$ cat config.mk
export PLATFORM = asap7
export DESIGN_NAME = flash_spi_engine
export DESIGN_NICKNAME = d
export VERILOG_FILES = /design/src/rtl/flash_spi_pkg.sv /design/src/rtl/flash_spi_engine_shifter.sv /design/src/rtl/flash_spi_engine.sv
export SDC_FILE = /design/constraint.sdc
export NUM_CORES = 1
export LEC_CHECK = 0
export BUFFER_PORTS_ARGS = -buffer_cell BUFx2_ASAP7_75t_R
export CELL_PAD_IN_SITES_DETAIL_PLACEMENT = 0
export CELL_PAD_IN_SITES_GLOBAL_PLACEMENT = 1
export CORE_UTILIZATION = 50
export CORNER = BC
export CTS_CLUSTER_DIAMETER = 50
export DETAILED_ROUTE_END_ITERATION = 12
export GPL_TIMING_DRIVEN = 0
export PLACE_DENSITY_LB_ADDON = 0.1
export SLEW_MARGIN = 20
export SYNTH_ARGS = -nofsm -noshare
export SYNTH_HDL_FRONTEND = slang
export SYNTH_HIERARCHICAL = 1
export SYNTH_MINIMUM_KEEP_SIZE = 0
export SYNTH_SLANG_ARGS = --single-unit
$ cat constraint.sdc
# times in ps, capacitances in fF
create_clock -name clk -period 840 [get_ports clk]
set_input_delay 42 -clock clk [delete_from_list [all_inputs] [get_ports clk]]
set_output_delay 42 -clock clk [all_outputs]
set_load 1 [all_outputs]
$ cat src/rtl/flash_spi_pkg.sv
// Shared constants and types for the serial-flash command engine.
// The opcodes, state encoding and timing constants live here so the engine and shifter agree on them.
package flash_spi_pkg;

    localparam logic [7:0] OP_WREN  = 8'h06;
    localparam logic [7:0] OP_ERASE = 8'hDC;
    localparam logic [7:0] OP_PROG  = 8'h12;
    localparam logic [7:0] OP_READ  = 8'h13;
    localparam logic [7:0] OP_RDSR  = 8'h05;

    localparam int GAP_MIN   = 4;
    localparam int CLK_DIV   = 2;
    localparam int BYTE_CLKS = 8 * CLK_DIV;

    typedef enum logic [3:0] {
        ST_IDLE, ST_WREN, ST_GAP, ST_CMD, ST_ADDR, ST_WDATA, ST_RDATA, ST_POLL, ST_DONE
    } state_t;

    typedef enum logic [1:0] {CMD_ERASE, CMD_PROG, CMD_READ} cmd_t;

    // Byte idx (0 = most significant) of the 4-byte address field {7'b0, addr}.
    function automatic logic [7:0] addr_byte(input logic [24:0] addr, input logic [2:0] idx);
        logic [31:0] word;
        word = {7'b0, addr};
        case (idx)
            3'd0:    addr_byte = word[31:24];
            3'd1:    addr_byte = word[23:16];
            3'd2:    addr_byte = word[15:8];
            default: addr_byte = word[7:0];
        endcase
    endfunction

endpackage

$ cat src/rtl/flash_spi_engine_shifter.sv
// One-byte SPI mode-0 shifter: sclk = clk/2, MOSI moves on falling sclk, MISO sampled on rising sclk.
// A start on the byte_done cycle chains the next byte with no idle clock.
module spi_byte_shifter
    import flash_spi_pkg::*;
(
    input  logic       clk,
    input  logic       rst_n,
    input  logic       start,
    input  logic [7:0] tx_byte,
    input  logic       miso,
    output logic       sclk,
    output logic       mosi,
    output logic       byte_done,
    output logic       byte_near,
    output logic [7:0] rx_byte
);

    logic       active;
    logic [3:0] cnt;
    logic [7:0] tx_sh;
    logic [7:0] rx_sh;

    // byte_done marks the last clk of a byte; byte_near leaves room to fetch the next byte.
    assign byte_done = active && (cnt == 4'(BYTE_CLKS - 1));
    assign byte_near = active && (cnt == 4'(BYTE_CLKS - 4));
    assign rx_byte   = rx_sh;

    always_ff @(posedge clk or negedge rst_n) begin
        if (!rst_n) begin
            active <= 1'b0;
            cnt    <= 4'd0;
            tx_sh  <= 8'h00;
            rx_sh  <= 8'h00;
            sclk   <= 1'b0;
            mosi   <= 1'b0;
        end else if (start) begin
            active <= 1'b1;
            cnt    <= 4'd0;
            tx_sh  <= {tx_byte[6:0], 1'b0};
            sclk   <= 1'b0;
            mosi   <= tx_byte[7];
        end else if (active) begin
            cnt <= cnt + 4'd1;
            if (!cnt[0]) begin
                sclk  <= 1'b1;
                rx_sh <= {rx_sh[6:0], miso};
            end else begin
                sclk <= 1'b0;
                if (byte_done) begin
                    active <= 1'b0;
                end else begin
                    mosi  <= tx_sh[7];
                    tx_sh <= {tx_sh[6:0], 1'b0};
                end
            end
        end
    end

endmodule

$ cat src/rtl/flash_spi_engine.sv
// Serial-flash command sequencer: erase, page program and read over a byte shifter.
// Commands are registered in IDLE, accepted a cycle later, then walked through WREN/GAP/CMD/ADDR/data/POLL.
module flash_spi_engine
    import flash_spi_pkg::*;
(
    input  logic        clk,
    input  logic        rst_n,
    input  logic        erase_en,
    input  logic [24:0] erase_addr,
    output logic        erase_done,
    input  logic        prog_en,
    input  logic [24:0] prog_addr,
    input  logic [9:0]  prog_length,
    output logic        prog_done,
    output logic        prog_data_req,
    input  logic [7:0]  prog_data,
    input  logic        read_en,
    input  logic [24:0] read_addr,
    input  logic [16:0] read_length,
    output logic        read_done,
    output logic [7:0]  rd_data,
    output logic        rd_valid,
    output logic        engine_busy,
    output logic        spi_cs_n,
    output logic        spi_sclk,
    output logic        spi_mosi,
    input  logic        spi_miso,
    output logic [3:0]  state_dbg
);

    state_t      state, state_nxt;
    cmd_t        cmd_q;
    logic        pend, launch, after_write, first_status, req_d;
    logic [24:0] addr_q;
    logic [16:0] len_q, byte_cnt;
    logic [2:0]  gap_cnt;
    logic [7:0]  data_buf, tx, cmd_op, rx_byte;
    logic        start, byte_done, byte_near;

    spi_byte_shifter u_shifter (
        .clk       (clk),
        .rst_n     (rst_n),
        .start     (start),
        .tx_byte   (tx),
        .miso      (spi_miso),
        .sclk      (spi_sclk),
        .mosi      (spi_mosi),
        .byte_done (byte_done),
        .byte_near (byte_near),
        .rx_byte   (rx_byte)
    );

    assign engine_busy = (state != ST_IDLE);
    assign erase_done  = (state == ST_DONE) && (cmd_q == CMD_ERASE);
    assign prog_done   = (state == ST_DONE) && (cmd_q == CMD_PROG);
    assign read_done   = (state == ST_DONE) && (cmd_q == CMD_READ);
    assign state_dbg   = state;

    always_comb begin
        case (cmd_q)
            CMD_ERASE: cmd_op = OP_ERASE;
            CMD_PROG:  cmd_op = OP_PROG;
            default:   cmd_op = OP_READ;
        endcase
    end

    always_ff @(posedge clk or negedge rst_n) begin
        if (!rst_n) state <= ST_IDLE;
        else        state <= state_nxt;
    end

    // launch = first byte of a fresh CS assertion; byte_cnt in ADDR counts bytes already started.
    always_comb begin
        state_nxt = state;
        start     = 1'b0;
        tx        = 8'h00;
        case (state)
            ST_IDLE:  if (pend) state_nxt = (cmd_q == CMD_READ) ? ST_CMD : ST_WREN;
            ST_WREN: begin
                if (launch) begin
                    start = 1'b1;
                    tx    = OP_WREN;
                end else if (byte_done) state_nxt = ST_GAP;
            end
            ST_GAP:   if (gap_cnt == 3'(GAP_MIN - 1)) state_nxt = after_write ? ST_POLL : ST_CMD;
            ST_CMD: begin
                if (launch) begin
                    start = 1'b1;
                    tx    = cmd_op;
                end else if (byte_done) begin
                    state_nxt = ST_ADDR;
                    start     = 1'b1;
                    tx        = addr_byte(addr_q, 3'd0);
                end
            end
            ST_ADDR: begin
                if (byte_done) begin
                    if (byte_cnt < 17'd4) begin
                        start = 1'b1;
                        tx    = addr_byte(addr_q, byte_cnt[2:0]);
                    end else if (cmd_q == CMD_ERASE) begin
                        state_nxt = ST_GAP;
                    end else if (cmd_q == CMD_PROG) begin
                        state_nxt = ST_WDATA;
                        start     = 1'b1;
                        tx        = data_buf;
                    end else begin
                        state_nxt = ST_RDATA;
                        start     = 1'b1;
                    end
                end
            end
            ST_WDATA: begin
                if (byte_done) begin
                    if (byte_cnt == len_q) state_nxt = ST_GAP;
                    else begin
                        start = 1'b1;
                        tx    = data_buf;
                    end
                end
            end
            ST_RDATA: begin
                if (byte_done) begin
                    if (byte_cnt == len_q) state_nxt = ST_DONE;
                    else                   start = 1'b1;
                end
            end
            ST_POLL: begin
                if (launch) begin
                    start = 1'b1;
                    tx    = OP_RDSR;
                end else if (byte_done) begin
                    if (!first_status && !rx_byte[0]) state_nxt = ST_DONE;
                    else                              start = 1'b1;
                end
            end
            ST_DONE:  state_nxt = ST_IDLE;
            default:  state_nxt = ST_IDLE;
        endcase
    end

    always_ff @(posedge clk or negedge rst_n) begin
        if (!rst_n) begin
            pend <= 1'b0; cmd_q <= CMD_ERASE; addr_q <= '0; len_q <= '0;
            launch <= 1'b0; after_write <= 1'b0; first_status <= 1'b0;
            spi_cs_n <= 1'b1; gap_cnt <= '0; byte_cnt <= '0;
            prog_data_req <= 1'b0; req_d <= 1'b0; data_buf <= 8'h00;
            rd_valid <= 1'b0; rd_data <= 8'h00;
        end else begin
            // Enables are registered only while idle with nothing pending; erase > prog > read.
            if (state == ST_IDLE) begin
                if (pend) pend <= 1'b0;
                else if (erase_en) begin
                    pend <= 1'b1; cmd_q <= CMD_ERASE; addr_q <= erase_addr;
                end else if (prog_en) begin
                    pend <= 1'b1; cmd_q <= CMD_PROG; addr_q <= prog_addr;
                    len_q <= prog_length[9] ? 17'd511 : {7'b0, prog_length};
                end else if (read_en) begin
                    pend <= 1'b1; cmd_q <= CMD_READ; addr_q <= read_addr; len_q <= read_length;
                end
            end

            if (state_nxt != state) launch <= state_nxt inside {ST_WREN, ST_CMD, ST_POLL};
            else if (start)         launch <= 1'b0;

            if (start && launch) spi_cs_n <= 1'b0;
            else if (state_nxt != state && (state_nxt == ST_GAP || state_nxt == ST_DONE)) spi_cs_n <= 1'b1;

            gap_cnt <= (state == ST_GAP) ? gap_cnt + 3'd1 : 3'd0;

            if (state == ST_IDLE) after_write <= 1'b0;
            else if (state_nxt == ST_GAP && (state == ST_ADDR || state == ST_WDATA)) after_write <= 1'b1;

            if (state == ST_IDLE)                                  byte_cnt <= '0;
            else if (state == ST_CMD && byte_done)                 byte_cnt <= 17'd1;
            else if (state == ST_ADDR && byte_done)                byte_cnt <= (byte_cnt < 17'd4) ? byte_cnt + 17'd1 : 17'd0;
            else if ((state == ST_WDATA || state == ST_RDATA) && start) byte_cnt <= byte_cnt + 17'd1;

            if (state == ST_POLL && start) first_status <= launch;

            // The request for data byte k goes out during the byte before it.
            prog_data_req <= byte_near && (cmd_q == CMD_PROG) &&
                             ((state == ST_ADDR && byte_cnt == 17'd4) ||
                              (state == ST_WDATA && byte_cnt < len_q));
            req_d <= prog_data_req;
            if (req_d) data_buf <= prog_data;

            rd_valid <= (state == ST_RDATA) && byte_done;
            if (state == ST_RDATA && byte_done) rd_data <= rx_byte;
        end
    end

endmodule

==> out/metrics.cfg, run 1 <==
[logic_synthesis]
syn_inst=807
synth_xor_xnor_area_share=0.0322
synth-adder-area-share=0.00835
ys_seq_area_frac=0.389
synth_comb_area_leader=compound AO/OA/AOI/OAI gates
syn_area_sq_um=110
synth.most_common_cell=DFFASRHQNx1
yosysTopAreaCell=DFFASRHQNx1
synth_top_area_share=0.389
synthTopCellsByArea=DFFASRHQNx1 (39%), AO21x1 (7.7%), OA211x2 (4.8%)
ys_async_sr_fraction=1.00
synth_ff_type=DFFASRHQNx1
synth_simple_gate_area_share=0.205
synth_common_cells=DFFASRHQNx1 (113), AO21x1 (97), INVx1 (93)
ys_types=50
synth_compound_area_frac=0.268
ys_warn_count=33
ys_seq_elements=113
syn-mean-instance-area_sq_um=0.136

[route]
drtIter0Drc=203
wirelength_um=2350
wl_per_cell_um=1.92
wl_m4_um=261
vias=8465
vias_per_cell=6.92
ant_nets=0
drcViolationCount=0
wl_m2_um=900
wl_m3_um=1110
firstDrtPassIters=4

[critical_path]
arrival_ps=391
cp.required_ps=896
end_kind=flip-flop
worstSetupPathType=flip-flop to flip-flop
rr_worst_depth=13
crit_fanout=8
worstSetupStartpointType=flip-flop

[floorplan]
core_sq_um=216
die-area_sq_um=283
rows=54
die_w_um=16.8
start_util=0.510
dieHeight_um=16.8
io_pins=137

[global_route]
grtUsageTotal=0.103
grt_pass1_wl_um=3780
grt_pass1_vias=7896
grt_max_degree=47
grt_overflow=0

[clock_network]
insertion_delay_ps=63
cts.sinks=113
clkTransAtPathRegs_ps=11
htreeDepth=4
cts_setup_buffers=0
cts_made_buffers=17
ctsHoldBuffers=27
cts_buffer_depth=2
root_buffer=BUFx4
cts_resized=0
cts_tree=done

[timing]
slew_headroom=0.669
worst_slack_ps=505
hold_viol=0
max_freq_mhz=2980
setup_viol=0
fin_crit_ps=335
rsz0062_at_grt=false
slew_viol_final=0
post-route-period-util=0.399
setup_tns_ps=0
fin_skew_ps=4.82
tightestPinTransition_ps=106

[final_layout]
drive_above_1_share=0.435
fin_area_sq_um=135
fin_nets=1219
syn_to_final_growth_pct=23.0
final_util=0.627
fill_cells=1235
multi_input_area_sq_um=56.5
regArea_sq_um=42.8
antennaDiodeCount=0

[power]
power.density_nw_per_um2=8370
ir_worst_vdd_uv=2780
total_leakage_power_nw=77.0

[status]
outcome=finished, final reports clean

[placement]
place_area_sq_um=128
portBuffers=135
hpwl_um=1830
gp_congestion=0.558
dp_slack_ps=511

[run]
maxCapViolCount=0

[min_path]
hold_path.class=primary input to flip-flop
holdPathStages=4

==> cell families (layout without fill, tap and decap cells) <==
logic type	count (synthesis)	in the layout
AO/OA/AOI/OAI	259	259
AND/OR/NAND/NOR	244	244
buffers and inverters	160	358
flip-flops	113	113
XOR/XNOR	22	22
adder cells (fa/ha/maj)	7	7
other	2	113
==> cell usage in the layout (no fill, tap or decap), types with 27 or more instances in the layout <==
master       netlist  layout
NAND2x1           34      34
AO21x1            97      97
OR2x2             31      31
TIEHIx1            2     113
OR3x1             28      28
OAI21x1           29      29
BUFx2             40     204
AND4x1            27      27
OA211x2           45      45
AND3x1            30      30
INVx1             93      93
OA21x2            28      28
DFFASRHQNx1      113     113
AND2x2            47      47
==> per-layer routing <==
| layer | vias to the layer above | part of all wire | global-route usage |
|---|---|---|---|
| M5 | 2 | 0.033 | 0.0264 |
| M7 | - | 0 | 0 |
| M1 | 3294 | - | - |
| M3 | 483 | 0.47 | 0.198 |
| M6 | 0 | 0 | 0 |
| M4 | 85 | 0.11 | 0.0380 |
| M2 | 4601 | 0.38 | 0.241 |
==> critical path, stage by stage, from the launching register on <==
cell and delay (ps):
DFFASRHQNx1 42, BUFx10 21, OR4x2 34, NOR2x1 8
BUFx2 24, NAND2x1 21, OR3x1 26, AO32x1 23
AO221x1 23, AO221x1 22, BUFx2 17, AO221x1 29
OR3x1 22, OA21x2 13
==> final cells by class <==
class,count,share of cell area
plain buffers,62,0.0450
clock buffers,18,0.0254
clock inverters,14,0.00937
inverters,98,0.0330
multi-input cells,532,0.418
flip-flops and latches,113,0.317
well taps,108,0.0233
tie cells,113,0.0365
repair buffers,166,0.0932
==> power by group <==
group / internal [mW] / total (mW) / switching, mW
sequential: 0.268 / 0.319 / 0.0501
combinational: 0.308 / 0.590 / 0.282
clock: 0.124 / 0.225 / 0.100
==> flip-flops by register name, summed over array words and instances, names as in the netlist, 2 cells and up <==
signal and flops:
byte_cnt 17, u_shifter/rx_byte 8, data_buf 8, addr_q 25, state_dbg 4, gap_cnt 3
cmd_q 2, len_q 17, u_shifter/tx_sh 7, u_shifter/cnt 4, rd_data 8
==> final timing paths <==
kind	start	to	slack [ps]
max	u_shifter/active	launch	505
min	prog_data[4]	data_buf[4]	3
max reg2reg	u_shifter/active	launch	505
min reg2reg	prog_data_req	req_d	34
max in group asynchronous	rst_n	addr_q[0]	751
min in group asynchronous	rst_n	rd_data[4]	7
==> per-stage QoR <==
step	std cells	power [mW]	hold slack, ps
after CTS	1222	1.13	0.542
after detailed placement	1163	0.901	36.3
final	1224	1.13	2.71
after global placement	1161	0.897	35.9
after global routing	1224	1.17	0.277
after floorplan	918	0.820	16.2
(Power assumes the default switching activity.)
==> run 2: changes to the inputs <==
--- a/config.mk
+++ b/config.mk
@@ -8,7 +8,7 @@
 export BUFFER_PORTS_ARGS = -buffer_cell BUFx2_ASAP7_75t_R
 export CELL_PAD_IN_SITES_DETAIL_PLACEMENT = 0
 export CELL_PAD_IN_SITES_GLOBAL_PLACEMENT = 1
-export CORE_UTILIZATION = 50
+export CORE_UTILIZATION = 42
 export CORNER = BC
 export CTS_CLUSTER_DIAMETER = 50
 export DETAILED_ROUTE_END_ITERATION = 12
==> constraint.sdc (replaced) <==
# times in ps, capacitances in fF
create_clock -name clk -period 280 [get_ports clk]
set_input_delay 14 -clock clk [delete_from_list [all_inputs] [get_ports clk]]
set_output_delay 14 -clock clk [all_outputs]
set_load 1 [all_outputs]
==> out/metrics.cfg, run 2 (synthesis results as in run 1) <==
[status]
outcome=finished, violations left  ; was finished, final reports clean
failed_checks=negative setup slack

[critical_path]
worstSetupStartpointType=flip-flop  ; unchanged
critPathTopFamily=simple AND/OR/NAND/NOR gates  ; unchanged
crit_path_cell_trace=BUFx6f -> AND4x1 -> AND5x2 -> NOR2x2 -> AO221x1 -> AO21x1 -> BUFx6f -> NAND2x2 -> BUFx12f -> BUFx12f -> AO211x2 -> OA21x2  ; was BUFx10 -> OR4x2 -> NOR2x1 -> BUFx2 -> NAND2x1 -> OR3x1 -> AO32x1 -> AO221x1 -> AO221x1 -> BUFx2 -> AO221x1 -> OR3x1 -> OA21x2
cp.required_ps=328  ; was 896 ps
worstSetupPathType=flip-flop to flip-flop  ; unchanged
arrival_ps=334  ; was 391 ps
crit_fanout=7  ; was 8
slowest_delay_ps=42  ; about the same
crit_buf_inv=4  ; was 3
slowest_stage=DFFASRHQNx1  ; unchanged
end_kind=flip-flop  ; unchanged

[timing]
slew_headroom=0.598  ; was 0.669
worst_slack_ps=-6.52  ; was 505 ps
tightestPinTransition_ps=129  ; was 106 ps
rsz0062_at_grt=true  ; was false
slew_viol_final=0  ; unchanged
hold_viol=0  ; unchanged
setup_viol=17  ; was 0
max_freq_mhz=3490  ; was 2980 MHz
post-route-period-util=1.02  ; was 0.399
fin_crit_ps=287  ; was 335 ps
fin_skew_ps=4.47  ; was 4.82 ps

[route]
drtIter0Drc=219  ; was 203
wirelength_um=2690  ; was 2350 um
drcViolationCount=0  ; unchanged
wl_per_cell_um=1.90  ; was 1.92 um
vias=9338  ; was 8,465
wl_m4_um=207  ; was 261 um
ant_nets=0  ; unchanged
wl_m2_um=1110  ; was 900 um
firstDrtPassIters=7  ; was 4
wl_m3_um=1300  ; was 1110 um
vias_per_cell=6.58  ; was 6.92

[clock_network]
cts_buffer_depth=2  ; unchanged
htreeDepth=4  ; unchanged
insertion_delay_ps=63  ; about the same
cts.sinks=113  ; unchanged
clkTransAtPathRegs_ps=12  ; was 11 ps
root_buffer=BUFx4  ; unchanged
cts_made_buffers=17  ; unchanged
cts_tree=done  ; unchanged

[global_route]
grt_max_degree=42  ; was 47
grt_pass1_vias=8775  ; was 7,896
grtUsageTotal=0.0997  ; was 0.103
grt_pass1_wl_um=4270  ; was 3780 um
grt_overflow=0  ; unchanged

[final_layout]
mostFrequentLayoutCells=BUFx2 (332), DFFASRHQNx1 (113), TIEHIx1 (113), AO21x1 (96), INVx1 (91)  ; was BUFx2 (204), DFFASRHQNx1 (113), TIEHIx1 (113), AO21x1 (97), INVx1 (93)
largest_reg_flops=25  ; unchanged
drive_above_1_share=0.524  ; was 0.435
antennaDiodeCount=0  ; unchanged
final_cells=1419  ; was 1,224
final_util=0.592  ; was 0.627
fin_nets=1406  ; was 1,219
top_regs=addr_q (25), byte_cnt (17), len_q (17)  ; unchanged
mostFrequentLayoutCell=BUFx2  ; unchanged
fill_cells=1459  ; was 1,235
max_flop_register=addr_q  ; unchanged
syn_to_final_growth_pct=38.4  ; was 23.0%

[floorplan]
dieHeight_um=18.2  ; was 16.8 um
io_pins=137  ; unchanged
die_w_um=18.2  ; was 16.8 um
die-area_sq_um=331  ; was 283 sq um
start_util=0.428  ; was 0.510
core_sq_um=257  ; was 216 sq um
rows=59  ; was 54

[min_path]
hold_path.class=primary input to flip-flop  ; unchanged

[placement]
dp_slack_ps=-30.4  ; was 511 ps
portBuffers=135  ; unchanged
gp_congestion=0.578  ; was 0.558
hpwl_um=1910  ; was 1830 um
placedCellCount=1173  ; was 1,163

[run]
maxCapViolCount=0  ; unchanged

[power]
power.density_nw_per_um2=24800  ; was 8370 nW/um^2
ir_worst_vdd_uv=11900  ; was 2780 uV
total_leakage_power_nw=93.6  ; was 77.0 nW

-- run 2: area by class of cell --
cell class / count / area [sq um] / area share
Inverter: 98 / 4.53 / 0.0298
Tie cell: 113 / 4.94 / 0.0325
Multi-Input combinational cell: 532 / 57.2 / 0.376
Clock inverter: 6 / 0.539 / 0.00354
Sequential cell: 113 / 42.8 / 0.281
Timing Repair Buffer: 357 / 27.9 / 0.183
Clock buffer: 24 / 4.67 / 0.0306
Tap cell: 118 / 3.44 / 0.0226
Buffer: 58 / 6.20 / 0.0407
-- run 2: report_power, final --
group          leakage (nW)  total, mW  switching (mW)  internal [mW]
Clock                  4.80      0.753           0.279          0.474
Combinational          76.1       2.06           0.929           1.13
Sequential             12.7      0.952           0.147          0.806
Total                  93.6       3.77            1.35           2.41
-- run 2: repair_timing --
item / CTS / global route
endpoints found under the hold margin: 88 / 0
pin swaps: 27 / 28
setup buffers: 29 / 23
gates cloned: 4 / 0
hold buffers: 164 / 0
gates resized for setup: 22 / 12
setup endpoints to repair: 44 / 44
-- run 2: final timing paths --
| check | startpoint | endpoint | slack, ps | cells past startpoint |
|---|---|---|---|---|
| setup / recovery | byte_cnt[13] | u_shifter/tx_sh[3] | -7 | 12 |
| hold / removal | prog_length[3] | len_q[3] | 2 | 4 |
| setup reg to reg | byte_cnt[13] | u_shifter/tx_sh[3] | -7 | 12 |
| hold reg to reg | prog_data_req | req_d | 31 | 1 |
| max in group asynchronous | rst_n | addr_q[5] | 230 | 6 |
| min in group asynchronous | rst_n | rd_valid | 10 | 5 |
-- run 2: tightest hold or removal path: stages --
cell	delay, ps
BUFx2	10
OR3x1	11
OA211x2	16
AO21x1	10
-- run 2: through the flow --
stage | total power [mW] | instance area [sq um] | hold slack, ps | setup TNS, ps
5_1_grt | 3.89 | 152 | 0.232 | -304
2_1_floorplan | 2.47 | 115 | -11.8 | -103
3_5_place_dp | 2.72 | 129 | 25.6 | -550
4_1_cts | 3.70 | 150 | 0.249 | -284
3_3_place_gp | 2.71 | 129 | 27.2 | -582
6_report | 3.77 | 152 | 1.78 | -68.4
-- run 2: routing by layer --
layer  GRT usage  vias up
M1             -     3666
M7             0        -
M2         0.241     5118
M5        0.0208        2
M4        0.0289       76
M6             0        0
M3         0.198      476
==> run 3: changes to the inputs <==
--- a/config.mk
+++ b/config.mk
@@ -17,6 +17,4 @@
 export SLEW_MARGIN = 20
 export SYNTH_ARGS = -nofsm -noshare
 export SYNTH_HDL_FRONTEND = slang
-export SYNTH_HIERARCHICAL = 1
-export SYNTH_MINIMUM_KEEP_SIZE = 0
 export SYNTH_SLANG_ARGS = --single-unit
==> out/metrics.cfg, run 3 <==
[final_layout]
syn_to_final_growth_pct=35.5  ; was 38.4%
drive_above_1_share=0.496  ; was 0.524
max_flop_register=addr_q  ; unchanged
mostFrequentLayoutCell=BUFx2  ; unchanged
multi_input_area_sq_um=56.0  ; was 57.2 sq um
antennaDiodeCount=0  ; unchanged
fill_cells=1364  ; was 1,459
fin_area_sq_um=145  ; was 152 sq um
final_util=0.583  ; was 0.592
regArea_sq_um=42.8  ; unchanged
top_regs=addr_q (25), byte_cnt (17), len_q (17)  ; unchanged
largest_reg_flops=25  ; unchanged
mostFrequentLayoutCells=BUFx2 (335), DFFASRHQNx1 (113), TIEHIx1 (113), INVx1 (74), AO21x1 (74)  ; was BUFx2 (332), DFFASRHQNx1 (113), TIEHIx1 (113), AO21x1 (96), INVx1 (91)
fin_nets=1340  ; was 1,406

[timing]
slew_headroom=0.604  ; was 0.598
rsz0062_at_grt=false  ; was true
slew_viol_final=0  ; unchanged
setup_viol=0  ; was 17
worst_slack_ps=5.75  ; was -6.52 ps
max_freq_mhz=3650  ; was 3490 MHz
post-route-period-util=0.979  ; was 1.02
tightestPinTransition_ps=127  ; was 129 ps
hold_viol=0  ; unchanged
fin_skew_ps=4.36  ; was 4.47 ps
fin_crit_ps=274  ; was 287 ps
setup_tns_ps=0  ; was -68.4 ps

[route]
wl_m2_um=1050  ; was 1110 um
wl_m3_um=1270  ; was 1300 um
vias_per_cell=6.75  ; was 6.58
wirelength_um=2630  ; was 2690 um
firstDrtPassIters=4  ; was 7
drtIter0Drc=151  ; was 219
ant_nets=0  ; unchanged
vias=9123  ; was 9,338
wl_m4_um=226  ; was 207 um
wl_per_cell_um=1.94  ; was 1.90 um
drcViolationCount=0  ; unchanged

[critical_path]
end_kind=flip-flop  ; unchanged
cp.required_ps=326  ; was 328 ps
crit_fanout=10  ; was 7
rr_worst_depth=9  ; was 12
r2r_end=byte_cnt[15]  ; was u_shifter/tx_sh[3]
arrival_ps=320  ; was 334 ps
worstSetupStartpointType=flip-flop  ; unchanged
rrSetupSlack_ps=6  ; was -7 ps
worstSetupPathType=flip-flop to flip-flop  ; unchanged
rr_startpoint=byte_cnt[0]  ; was byte_cnt[13]

[min_path]
hp-start=erase_addr[8]  ; was prog_length[3]
min_to=addr_q[8]  ; was len_q[3]
hold_path.class=primary input to flip-flop  ; unchanged
holdPathStages=4  ; unchanged

[status]
outcome=finished, final reports clean  ; was finished, violations left

[global_route]
grt_use_m4=0.0294  ; was 0.0289
grt_pass1_wl_um=4100  ; was 4270 um
grt_overflow=0  ; unchanged
grt_util_m3=0.193  ; was 0.198
grtUsageTotal=0.0976  ; was 0.0997
grt_max_degree=49  ; was 42
grt_pass1_vias=8388  ; was 8,775
m2_usage=0.233  ; was 0.241
top_usage_layer=M2  ; unchanged

[logic_synthesis]
syn_inst=772  ; was 807
ys_types=40  ; was 50
synthTopCellsByArea=DFFASRHQNx1 (40%), AO21x1 (6.1%), OA211x2 (5.3%)  ; was DFFASRHQNx1 (39%), AO21x1 (7.7%), OA211x2 (4.8%)
ys_warn_count=1  ; was 33
syn-mean-instance-area_sq_um=0.138  ; was 0.136 sq um
ys_seq_area_frac=0.401  ; was 0.389
yosysTopAreaCell=DFFASRHQNx1  ; unchanged
synth_top_area_share=0.401  ; was 0.389
syn_area_sq_um=107  ; was 110 sq um
synth_ff_type=DFFASRHQNx1  ; unchanged
synth_common_cells=DFFASRHQNx1 (113), AO21x1 (74), INVx1 (74)  ; was DFFASRHQNx1 (113), AO21x1 (97), INVx1 (93)
synth.most_common_cell=DFFASRHQNx1  ; unchanged
ys_async_sr_fraction=1.00  ; unchanged
ys_seq_elements=113  ; unchanged

[floorplan]
rows=58  ; was 59
core_sq_um=249  ; was 257 sq um
die-area_sq_um=322  ; was 331 sq um
die_w_um=18.0  ; was 18.2 um
start_util=0.430  ; was 0.428
dieHeight_um=18.0  ; was 18.2 um
io_pins=137  ; unchanged

[placement]
dp_slack_ps=-14.5  ; was -30.4 ps
gp_congestion=0.582  ; was 0.578
portBuffers=135  ; unchanged
place_area_sq_um=126  ; was 129 sq um
hpwl_um=1950  ; was 1910 um

[clock_network]
cts_tree=done  ; unchanged
cts_made_buffers=17  ; unchanged
htreeDepth=4  ; unchanged
cts.sinks=113  ; unchanged
cts_buffer_depth=2  ; unchanged
root_buffer=BUFx4  ; unchanged
clkTransAtPathRegs_ps=11  ; was 12 ps
insertion_delay_ps=62  ; was 63 ps

[run]
maxCapViolCount=0  ; unchanged

[power]
power.density_nw_per_um2=22500  ; was 24,800 nW/um^2
total_leakage_power_nw=85.9  ; was 93.6 nW
ir_worst_vdd_uv=10800  ; was 11,900 uV
power.total_mw=3.25  ; was 3.77 mW

==> run 3: cell types whose count changed in the layout (fill, tap and decap cells not counted), moves of 7 or more <==
cell,delta
BUFx3,-30
AO21x1,-22
XNOR2x2,-18
INVx1,-17
XOR2x2,+16
AND3x1,+13
AND4x1,-13
OR3x1,+13
BUFx6f,-10
AO22x1,+9
AOI21x1,+8
AO221x1,+7
==> run 3: repair_timing <==
action                                 4_1_cts  5_1_grt
resized for setup                            2        5
setup endpoints to repair                   19       21
pin swaps                                    4        3
endpoints found under the hold margin       88        5
setup buffers                               10        6
hold buffers                               164        5
==> run 3: critical path: stages, from the launching register on <==
cell and delay [ps]:
DFFASRHQNx1 46, BUFx6f 20, OR4x1 27, OR3x2 31
OR4x1 31, OR2x2 20, BUFx6f 15, OR5x1 36
OAI21x1 10, AND3x2 20
==> run 3: stage by stage <==
stage / hold slack [ps] / cells
final: 3.03 / 1351
after global routing: 0.759 / 1351
after CTS: 0.0432 / 1341
after detailed placement: 27.8 / 1137
after global placement: 27.3 / 1135
after floorplan: -11.8 / 884
==> run 3: worst max-delay path by stage <==
| stage | slack (ps) | cells after the start | endpoint | start |
|---|---|---|---|---|
| 2_1_floorplan | 5 | 9 | byte_cnt[15] | byte_cnt[0] |
| 3_3_place_gp | -16 | 8 | byte_cnt[11] | byte_cnt[14] |
| 3_5_place_dp | -15 | 8 | byte_cnt[14] | byte_cnt[14] |
| 4_1_cts | 0.2 | 10 | byte_cnt[6] | byte_cnt[10] |
| 5_1_grt | 0.2 | 9 | byte_cnt[11] | u_shifter.cnt[0] |
| 6_report | 6 | 9 | byte_cnt[15] | byte_cnt[0] |
==> run 3: layer usage <==
metal	share of wire	vias up
M3	0.48	492
M7	0	-
M6	0	0
M2	0.40	4988
M5	0.029	0
M1	-	3557
M4	0.086	86
==> run 3: cell families after synthesis <==
group / Yosys count / share of synthesized area
xor gates and xnor gates: 19 / 0.0285
AOI/OAI and AO/OA: 246 / 0.264
and+or+nand+nor: 260 / 0.227
adders and majority gates: 4 / 0.00491
DFF: 113 / 0.401
buffers and inverters: 129 / 0.0751
other: 1 / 0.000409
==> run 3: final cells by class <==
class	instances	area share
Tap cell	116	0.0233
Multi-Input combinational cell	529	0.387
Clock inverter	6	0.00352
Tie cell	113	0.0341
Inverter	76	0.0232
Buffer	52	0.0326
Clock buffer	24	0.0333
Sequential cell	113	0.296
Timing Repair Buffer	322	0.168
==> run 3: where the power goes <==
| group | internal, mW | leakage (nW) | switching [mW] | total [mW] |
|---|---|---|---|---|
| clock | 0.492 | 4.95 | 0.267 | 0.759 |
| sequential | 0.792 | 12.6 | 0.147 | 0.939 |
| combinational | 0.815 | 68.3 | 0.741 | 1.56 |
| total | 2.10 | 85.9 | 1.15 | 3.25 |
